**src/rtl/bcd_countdown_timer.sv**
```systemverilog
// Two-digit BCD countdown timer with load/start/pause control and a programmable
// prescaler between decrements; pulses done for one cycle when a countdown reaches 00.
module bcd_countdown_timer #(
    parameter int unsigned TICK_DIV = 1
) (
    input  logic       clk,
    input  logic       rst,
    input  logic       load,
    input  logic [7:0] load_val,
    input  logic       start,
    input  logic       pause,
    output logic [3:0] ones,
    output logic [3:0] tens,
    output logic       running,
    output logic       done,
    output logic       zero
);

    localparam int unsigned PW = 16;
    localparam logic [PW-1:0] TICK_LAST = PW'(TICK_DIV - 1);

    typedef enum logic [1:0] {IDLE, RUN, PAUSE} state_t;

    state_t        r_state, w_state_nxt;
    logic [3:0]    r_ones, r_tens, w_ones_nxt, w_tens_nxt;
    logic [PW-1:0] r_presc, w_presc_nxt;
    logic          r_running, r_done, w_done_nxt;
    logic          w_zero, w_tick;
    logic [3:0]    w_ld_ones, w_ld_tens;

    assign w_zero    = (r_tens == 4'd0) && (r_ones == 4'd0);
    assign w_tick    = (r_presc == TICK_LAST);
    assign w_ld_ones = (load_val[3:0] > 4'd9) ? 4'd9 : load_val[3:0];
    assign w_ld_tens = (load_val[7:4] > 4'd9) ? 4'd9 : load_val[7:4];

    // State and datapath registers
    always_ff @(posedge clk or negedge rst) begin
        if (!rst) begin
            r_state   <= IDLE;
            r_ones    <= 4'd0;
            r_tens    <= 4'd0;
            r_presc   <= '0;
            r_running <= 1'b0;
            r_done    <= 1'b0;
        end else begin
            r_state   <= w_state_nxt;
            r_ones    <= w_ones_nxt;
            r_tens    <= w_tens_nxt;
            r_presc   <= w_presc_nxt;
            r_running <= (w_state_nxt == RUN);
            r_done    <= w_done_nxt;
        end
    end

    // Next-state and datapath; load overrides every state
    always_comb begin
        w_state_nxt = r_state;
        w_ones_nxt  = r_ones;
        w_tens_nxt  = r_tens;
        w_presc_nxt = r_presc;
        w_done_nxt  = 1'b0;
        if (load) begin
            w_state_nxt = IDLE;
            w_ones_nxt  = w_ld_ones;
            w_tens_nxt  = w_ld_tens;
            w_presc_nxt = '0;
        end else begin
            case (r_state)
                IDLE: begin
                    if (start && !w_zero) begin
                        w_state_nxt = RUN;
                        w_presc_nxt = '0;
                    end
                end
                RUN: begin
                    if (pause) begin
                        w_state_nxt = PAUSE;
                    end else if (w_tick) begin
                        w_presc_nxt = '0;
                        // BCD borrow; the 01 -> 00 step ends the countdown
                        if (r_ones != 4'd0) begin
                            w_ones_nxt = r_ones - 4'd1;
                            if ((r_ones == 4'd1) && (r_tens == 4'd0)) begin
                                w_state_nxt = IDLE;
                                w_done_nxt  = 1'b1;
                            end
                        end else if (r_tens != 4'd0) begin
                            w_ones_nxt = 4'd9;
                            w_tens_nxt = r_tens - 4'd1;
                        end else begin
                            w_state_nxt = IDLE;
                        end
                    end else begin
                        w_presc_nxt = r_presc + PW'(1);
                    end
                end
                PAUSE: begin
                    if (start && !pause) begin
                        w_state_nxt = RUN;
                    end
                end
                default: w_state_nxt = IDLE;
            endcase
        end
    end

    assign ones    = r_ones;
    assign tens    = r_tens;
    assign running = r_running;
    assign done    = r_done;
    assign zero    = w_zero;

endmodule

```
**config.mk**
```make
export PLATFORM = ihp-sg13g2
export DESIGN_NAME = bcd_countdown_timer
export DESIGN_NICKNAME = d
export VERILOG_FILES = /design/src/rtl/bcd_countdown_timer.sv
export SDC_FILE = /design/constraint.sdc
export NUM_CORES = 1
export LEC_CHECK = 0
export ABC_AREA = 0
export BUFFER_PORTS_ARGS = -buffer_cell sg13g2_buf_1
export CAP_MARGIN = 10
export CORE_UTILIZATION = 40
export DETAILED_ROUTE_END_ITERATION = 6
export GPL_TIMING_DRIVEN = 0
export PLACE_DENSITY = 0.66
export SLEW_MARGIN = 20
export SYNTH_ARGS = -nofsm -noshare
export SYNTH_HDL_FRONTEND = slang
export SYNTH_SLANG_ARGS = --single-unit
```
**constraint.sdc**
```tcl
create_clock -name clk -period 2.2 [get_ports clk]
set_input_delay 0.11 -clock clk [delete_from_list [all_inputs] [get_ports clk]]
set_output_delay 0.11 -clock clk [all_outputs]
set_load 0.1 [all_outputs]
```
==> impl_metrics.toml, run 1 <==
[critical_path]
critical_path_class = "reg2out"
cp_max_fo = 6
cpLargestDelayFamily = "buffers and inverters"
worstPathArrival_ns = 1.29
worst_path_cell_chain = "nor3_2 > nand4_1 > inv_1 > buf_1"
worst_setup_path_start_kind = "flop"
required_ns = 2.09
worst-path-buf-inv = 2
worst_setup_path_end_kind = "primary output"
cpPeakStageDelay_ns = 0.36
critical-path-slowest-cell = "buf_1"

[floorplanning]
die_area_um2 = 14300
io-pin-count = 24
floorplan.tapcells = 0
chipHeight_um = 119
initial_core_util = 0.427
dieWidth_um = 119
core_area_um2 = 6670
rows = 21

[sta]
setup_violations = 0
timing.fmax_mhz = 712
worst-slew-pin-transition_ns = 0.435
fin_setup_tns_ns = 0
hold_viol = 0
relSlewSlack = 0.826
final.period_utilization = 0.638
drv_slew = 0
rsz_0062_raised_after_global_routing = "no"
timing.clock.skew_ns = 0.00836
finalWorstPathRequiredPeriod_ns = 1.40
number_of_max_fanout_violations_in_the_final_report = 0

[synth]
synth.avg_cell_area_um2 = 15.6
synth_warnings = 1
synth_cell_type_count = 31
synth-compound-area-share = 0.141
postSynthCellCount = 183
synth.cell_area_um2 = 2850
main_combinational_cell_family_by_area_after_synthesis = "simple AND/OR/NAND/NOR gates"
yosys.area_share.simple = 0.308
synth_sequential_area_ratio = 0.464
synth_nets = 196
post_synth_xor_area_fraction = 0.0357
postSynthRegisterBits = 27
mux_cell_area_share_after_synthesis = 0.00637

[grt]
first_global_vias = 1452
grt.metal4_usage = 0
global_route_metal3_utilization = 0.0901
grt_antenna_before_repair = 0
track_usage = 0.0563
first_pass_grt_wire_length_mm = 8.95
globalRoute.totalOverflow = 0
groute.layer.metal2.usage = 0.141
maximum_number_of_pins_on_one_net_before_global_route_repair = 9
top_usage_layer = "Metal2"

[placement]
globalplace.congestion = 0.527
dp_hpwl_mm = 4.16
place.port_buffers = 22

[clocking]
clock_latency_reported_for_the_late_side_of_the_worst_skew_pair_ns = 0.20
clock_sink_count = 27
clk_path_buf_depth = 2
clk_pin_slew_worst_paths_ns = 0.05
clk_root_buffer_cell = "buf_4"
cts_hold_repair.buffers = 0
cts_post_setup_buffers_inserted = 0
cts_buffers = 5
cts_tree = "built"
cts.repair.resized = 0
htree_levels = 2

[route]
detailroute.via_count = 1402
detail_route.wl_per_cell_um = 24.7
drt_iter0_drc = 93
wirelength_mm = 5.42
detail_route.drc_violations = 0
detail_route.vias_per_cell = 6.40
number_of_nets_with_antenna_violations_after_detailed_routing = 0
detailedRoute.firstPassIterationCount = 4

[power_and_ir_drop]
power_leakage_nw = 229
power_switching_uw = 225
relative_contribution_of_combinational_cells_to_total_power = 0.139
fin_total_pwr_mw = 1.03
power-per-cell-area_nw_per_um2 = 326
power.share.sequential = 0.671
peakVddDrop_v = 0.00226
cellInternalPower_uw = 801
power.share.switching = 0.219
clock_share_of_power = 0.190

[layout]
layout-drive-gt1-share = 0.0685
layout.filler_cells = 412
num-nets-final = 233
layout.core_utilization = 0.472
num_antenna_cells = 0
layout_common_cells = "buf_1, dfrbpq_1, o21ai_1"
flow.area_growth_from_synthesis_pct = 10.4
multi_input_comb_area_um2 = 1400
seq_area_um2 = 1320
layout_commonest_cell = "buf_1"

[run]
drv.max_cap_violation_count = 0

[worst_hold_path]
worst_hold_path_type = "in2reg"

[status]
run_status = "finished clean"
## Yosys cell counts (all sizes together)
library cell | instances | share of area
nand4 | 8 | 0.031
a22oi | 3 | 0.011
nand2b | 6 | 0.019
mux2 | 1 | 0.0064
a21o | 5 | 0.022
nor2b | 5 | 0.016
xor2 | 6 | 0.031
nand3b | 3 | 0.013
nand3 | 12 | 0.038
nor3 | 9 | 0.031
dfrbpq | 27 | 0.46
or3 | 2 | 0.0089
nor4 | 8 | 0.034
and4 | 2 | 0.011
or2 | 1 | 0.0032
a221oi | 1 | 0.0051
and3 | 2 | 0.0089
xnor2 | 1 | 0.0051
a21oi | 9 | 0.029
buf | 6 | 0.028
o21ai | 23 | 0.073
nand2 | 15 | 0.038
nor2 | 15 | 0.042
inv | 9 | 0.017
and2 | 4 | 0.013
## power groups by stage
stage	Sequential, mW	Clock (mW)	Combinational [mW]
final	0.688	0.195	0.143
after floorplan	0.748	0	0.0546
after CTS	0.687	0.202	0.144
after detailed placement	0.697	0	0.144
after global placement	0.698	0	0.138
after global routing	0.688	0.224	0.154
## state kept, by name, indices dropped and copies added (netlist names)
register and count:
r_presc 16, done 1, ones 4, tens 4, r_state 2
## layer usage
| metal | up-vias | wire [µm] |
|---|---|---|
| Metal1 | 750 | - |
| Metal2 | 625 | 2860 |
| Metal3 | 24 | 2410 |
| Metal4 | 3 | 113 |
| Metal5 | - | 31 |
## stage by stage
stage          cell area [µm²]  std cells  hold WS [ns]  setup WS [ns]
3_5_place_dp              3070        213         0.290          0.868
2_1_floorplan             2850        183         0.207          0.756
6_report                  3140        219        0.0859          0.796
5_1_grt                   3140        219        0.0748          0.677
4_1_cts                   3140        219        0.0739          0.788
3_3_place_gp              3010        205         0.290          0.849
## final timing paths
kind	startpoint	end	slack, ns	cells after the start
worst min register to register	r_presc[15]	r_presc[15]	0.32	2
max in group asynchronous	rst	ones[0]	1.69	3
min in group asynchronous	rst	tens[0]	0.34	3
worst min-delay path	load_val[6]	tens[2]	0.09	3
worst max-delay path	tens[0]	zero	0.80	4
worst max register to register	r_presc[0]	r_presc[15]	0.80	5
## tightest hold or removal path, stage by stage
cell and delay [ns]:
buf_1 0.06, nand3b_1 0.04, o21ai_1 0.04
## area by class of cell
cell class                 instances  share of cell area
sequential                        27               0.421
buffer                             6              0.0254
inverter                           9              0.0156
timing repair buffer              30              0.0692
clock buffer                       5              0.0231
clock inverter                     1             0.00173
multi-input combinational        141               0.444
## logic make-up after synthesis
| logic type | after synthesis |
|---|---|
| xor+xnor | 7 |
| compound gates | 41 |
| simple gates | 92 |
| buf+inv | 15 |
| flops | 27 |
| mux | 1 |
Note: power is estimated with default switching activity, not from simulation.
==> inputs of run 2 (changes only) <==
- PLACE_DENSITY: 0.66 -> 0.68
- clock period: 2.2 -> 1.15 ns (I/O delays scaled with it)
==> impl_metrics.toml, run 2 (synthesized netlist as in run 1, its figures left out) <==
[critical_path]
cpPeakStageDelay_ns = 0.22
worstPathArrival_ns = 1.25
worst_setup_path_start_kind = "flop"
r2r_setup_slk_ns = -0.02
worst_path_cell_chain = "nor4_2 > buf_1 > nand4_1 > buf_2 > nor4_2 > buf_1 > o21ai_1"
critical_path_class = "reg2reg"
timing.critical_path.from = "r_presc[1]"
worst_setup_path_end_kind = "flop"
required_ns = 1.23
critical-path-slowest-cell = "dfrbpq_2"
cp_max_fo = 4
worst_r2r_startpoint = "r_presc[1]"
reg2regPathDepth = 7

[run]
drv.max_cap_violation_count = 0

[power_and_ir_drop]
power.share.sequential = 0.662
relative_contribution_of_combinational_cells_to_total_power = 0.144
power-per-cell-area_nw_per_um2 = 575
fin_total_pwr_mw = 2.00
peakVddDrop_v = 0.00311
power.share.switching = 0.216
power_switching_uw = 433
clock_share_of_power = 0.194
power_leakage_nw = 217
cellInternalPower_mw = 1.57

[layout]
layout-drive-gt1-share = 0.212
largest_register = "r_presc"
num_antenna_cells = 0
layout.core_utilization = 0.523
layout.filler_cells = 380
layout_common_cells = "buf_1, o21ai_1, dfrbpq_2"
final-instance-count-excl-fill = 245
final_area_um2 = 3490
layout_commonest_cell = "buf_1"
largest_register_ff_count = 16
flow.area_growth_from_synthesis_pct = 22.4
num-nets-final = 257

[sta]
timing.clock.skew_ns = 0.00753
timing.fmax_mhz = 851
rsz_0062_raised_after_global_routing = "yes"
number_of_max_fanout_violations_in_the_final_report = 0
finalWorstSetupSlack_ns = -0.0247
finalWorstPathRequiredPeriod_ns = 1.17
final.period_utilization = 1.02
worst-slew-pin-transition_ns = 0.423
drv_slew = 0
fin_setup_tns_ns = -0.0686
relSlewSlack = 0.831
hold_viol = 0
setup_violations = 5

[floorplanning]
core_area_um2 = 6670
io-pin-count = 24
dieWidth_um = 119
chipHeight_um = 119
die_area_um2 = 14300
rows = 21
initial_core_util = 0.427
floorplan.tapcells = 0

[route]
number_of_nets_with_antenna_violations_after_detailed_routing = 0
wirelength_mm = 5.83
detailedRoute.firstPassIterationCount = 4
drt_iter0_drc = 86
detailroute.via_count = 1527
detail_route.wl_per_cell_um = 23.8
detail_route.drc_violations = 0
detail_route.vias_per_cell = 6.23

[worst_hold_path]
holdCritStartpoint = "load_val[6]"
worst_hold_path_type = "in2reg"
hold_path_depth = 3

[clocking]
clk_pin_slew_worst_paths_ns = 0.05
cts_tree = "built"
clk_path_buf_depth = 2
cts_buffers = 5
clock_latency_reported_for_the_late_side_of_the_worst_skew_pair_ns = 0.20
cts_hold_repair.buffers = 0
htree_levels = 2
clock_sink_count = 27
clk_root_buffer_cell = "buf_4"

[grt]
first_pass_grt_wire_length_mm = 8.91
maximum_number_of_pins_on_one_net_before_global_route_repair = 9
first_global_vias = 1472
grt_antenna_before_repair = 0
globalRoute.totalOverflow = 0
track_usage = 0.0557

[placement]
globalplace.congestion = 0.507
placed_cell_area_um2 = 3090
total_placed_cells_including_tap_cells = 213
place.port_buffers = 22
dp_hpwl_mm = 4.14

[status]
run_status = "finished, violations left"
violated_checks = "negative setup slack"
## run 2: final timing paths
| path | to |
|---|---|
| min in group asynchronous | r_presc[8] |
| hold / removal | tens[2] |
| hold reg to reg | r_presc[12] |
| setup reg to reg | r_state[0] |
| setup / recovery | r_state[0] |
| max in group asynchronous | done |
## run 2: critical path, delay by kind of cell (launching register included)
family          cells  cell delay (ns)
simple gates        3             0.46
buf+inv             3             0.34
flops               1             0.22
compound gates      1             0.05
## run 2: through the flow
| step | setup slack (ns) | hold WS (ns) |
|---|---|---|
| 4_1_cts | -0.00462 | 0.0373 |
| 6_report | -0.0247 | 0.0402 |
| 5_1_grt | -0.126 | 0.0315 |
| 2_1_floorplan | -0.103 | 0.155 |
| 3_5_place_dp | -0.165 | 0.245 |
| 3_3_place_gp | -0.176 | 0.239 |
## run 2: layout make-up
type,count,area (µm²),share of cell area
buffer,6,90.7,0.0260
clock buffer,7,87.1,0.0250
clock inverter,1,5.44,0.00156
inverter,9,49.0,0.0141
multi-input combinational,141,1480,0.423
sequential,27,1360,0.390
timing repair buffer,54,417,0.120
## run 2: power by group through the flow
| stage | Combinational (mW) | Clock [mW] | Sequential (mW) |
|---|---|---|---|
| 2_1_floorplan | 0.104 | 0 | 1.44 |
| 3_3_place_gp | 0.264 | 0 | 1.34 |
| 3_5_place_dp | 0.273 | 0 | 1.34 |
| 4_1_cts | 0.277 | 0.397 | 1.33 |
| 5_1_grt | 0.313 | 0.433 | 1.33 |
| 6_report | 0.288 | 0.389 | 1.33 |
## run 2: repair_timing
| item | in CTS | in global routing |
|---|---|---|
| pin swaps | 4 | 14 |
| endpoints found under the setup margin | 26 | 23 |
| gates resized for setup | 14 | 14 |
| setup buffers | 5 | 19 |
## run 2: layer usage
metal	GRT usage	vias up	wire, µm
Metal2	0.131	697	3010
Metal4	0.00166	0	146
Metal1	-	800	-
Metal5	0	-	0
Metal3	0.0944	30	2680
==> inputs of run 3 (changes only) <==
- CORE_UTILIZATION: 40 -> 45
- PLACE_DENSITY: 0.68 -> 0.75
==> impl_metrics.toml, run 3 (synthesized netlist as in run 1, its figures left out) <==
[placement]
dp_hpwl_mm = 4.08
globalplace.congestion = 0.526
total_placed_cells_including_tap_cells = 212
place.port_buffers = 22

[floorplanning]
chipHeight_um = 115
core_area_um2 = 5990
die_area_um2 = 13100
rows = 20
initial_core_util = 0.476
io-pin-count = 24
floorplan.tapcells = 0
dieWidth_um = 115

[layout]
largest_register_ff_count = 16
flow.area_growth_from_synthesis_pct = 27.5
num-nets-final = 273
largest_register = "r_presc"
layout-drive-gt1-share = 0.238
final-instance-count-excl-fill = 260
num_antenna_cells = 0
layout_commonest_cell = "buf_1"
layout_common_cells = "buf_1, o21ai_1, dfrbpq_2"

[clocking]
clock_sink_count = 27
clk_root_buffer_cell = "buf_4"
htree_levels = 2
cts_buffers = 5
clk_pin_slew_worst_paths_ns = 0.05
clock_latency_reported_for_the_late_side_of_the_worst_skew_pair_ns = 0.20
cts_hold_repair.buffers = 0
clk_path_buf_depth = 2
cts_tree = "built"

[critical_path]
worst_r2r_startpoint = "r_presc[0]"
required_ns = 1.23
r2r_end = "r_presc[14]"
reg2regPathDepth = 8
cp_max_fo = 5
worst_setup_path_end_kind = "flop"
worst_setup_path_start_kind = "flop"
worstPathArrival_ns = 1.25
critical_path_class = "reg2reg"
r2r_setup_slk_ns = -0.02

[route]
detail_route.vias_per_cell = 6.24
detail_route.drc_violations = 0
detail_route.wl_per_cell_um = 24.1
detailroute.via_count = 1622
drt_iter0_drc = 137
detailedRoute.firstPassIterationCount = 4
wirelength_mm = 6.27
number_of_nets_with_antenna_violations_after_detailed_routing = 0

[grt]
globalRoute.totalOverflow = 0
first_global_vias = 1476
grt_antenna_before_repair = 0
first_pass_grt_wire_length_mm = 9.28
maximum_number_of_pins_on_one_net_before_global_route_repair = 9
track_usage = 0.0638

[sta]
timing.fmax_mhz = 854
timing.clock.skew_ns = 0.00428
setup_violations = 3
hold_slack_final_ns = 0.0364
relSlewSlack = 0.832
hold_viol = 0
finalWorstPathRequiredPeriod_ns = 1.17
fin_setup_tns_ns = -0.0476
final.period_utilization = 1.02
rsz_0062_raised_after_global_routing = "yes"
number_of_max_fanout_violations_in_the_final_report = 0
worst-slew-pin-transition_ns = 0.422
finalWorstSetupSlack_ns = -0.0214
drv_slew = 0

[power_and_ir_drop]
peakVddDrop_v = 0.00703
power-per-cell-area_nw_per_um2 = 549
power_leakage_nw = 167
fin_total_pwr_mw = 1.99

[worst_hold_path]
whs_endpoint = "tens[2]"
holdCritStartpoint = "load_val[6]"
worst_hold_path_type = "in2reg"
hold_path_depth = 3

[status]
violated_checks = "negative setup slack"
run_status = "finished, violations left"

[run]
drv.max_cap_violation_count = 0
-- run 3: cell count changes in the layout (fill, tap and decap cells not counted), sizes merged --
cell,previous run,this run
buf,67,82
-- run 3: stage by stage --
step / utilization / area, µm² / setup WS (ns)
global route: 0.606 / 3630 / -0.117
finish: 0.606 / 3630 / -0.0214
global placement: 0.506 / 3030 / -0.190
CTS: 0.559 / 3350 / 0.000557
floorplan: - / 2870 / -0.103
detailed placement: 0.515 / 3080 / -0.228
-- run 3: worst max path at each step --
stage	from	end	slack (ns)	cells after the start
detailed placement	r_presc[0]	r_presc[15]	-0.23	5
global route	r_presc[0]	r_presc[14]	-0.12	8
finish	r_presc[0]	r_presc[14]	-0.02	8
floorplan	tens[2]	r_presc[11]	-0.10	6
global placement	r_presc[0]	r_presc[15]	-0.19	5
CTS	r_presc[13]	tens[1]	0.0006	6
-- run 3: repair_timing --
item	4_1_cts	5_1_grt
pin swaps	5	18
endpoints found under the setup margin	27	23
resized for setup	17	19
setup buffers	11	30
endpoints found under the hold margin	0	0
-- run 3: layer usage --
metal   share of wire  wire length (µm)  vias to the layer above  track usage
Metal5              0                 0                        -            0
Metal4          0.034               210                        0            0
Metal3           0.40              2490                       39       0.0954
Metal2           0.57              3560                      753        0.168
Metal1              -                 -                      830            -
-- run 3: power breakdown --
group	internal [mW]	total, mW	switching (mW)
Sequential	1.31	1.33	0.0228
Combinational	0.0838	0.291	0.207
Clock	0.173	0.375	0.202
-- run 3: cell type report --
cell class,count,area (µm²)
buffer,6,99.8
sequential,27,1360
fill,325,2360
inverter,9,49.0
timing repair buffer,70,535
clock inverter,1,5.44
clock buffer,6,79.8
multi-input combinational,141,1500
-- run 3: critical path, cell delays in order, from the launching register on --
cell and delay [ns]:
dfrbpq_2 0.22, nand4_1 0.13, buf_2 0.12, nor4_2 0.13
buf_2 0.13, buf_2 0.08, a21oi_2 0.05, o21ai_1 0.11
o21ai_1 0.07
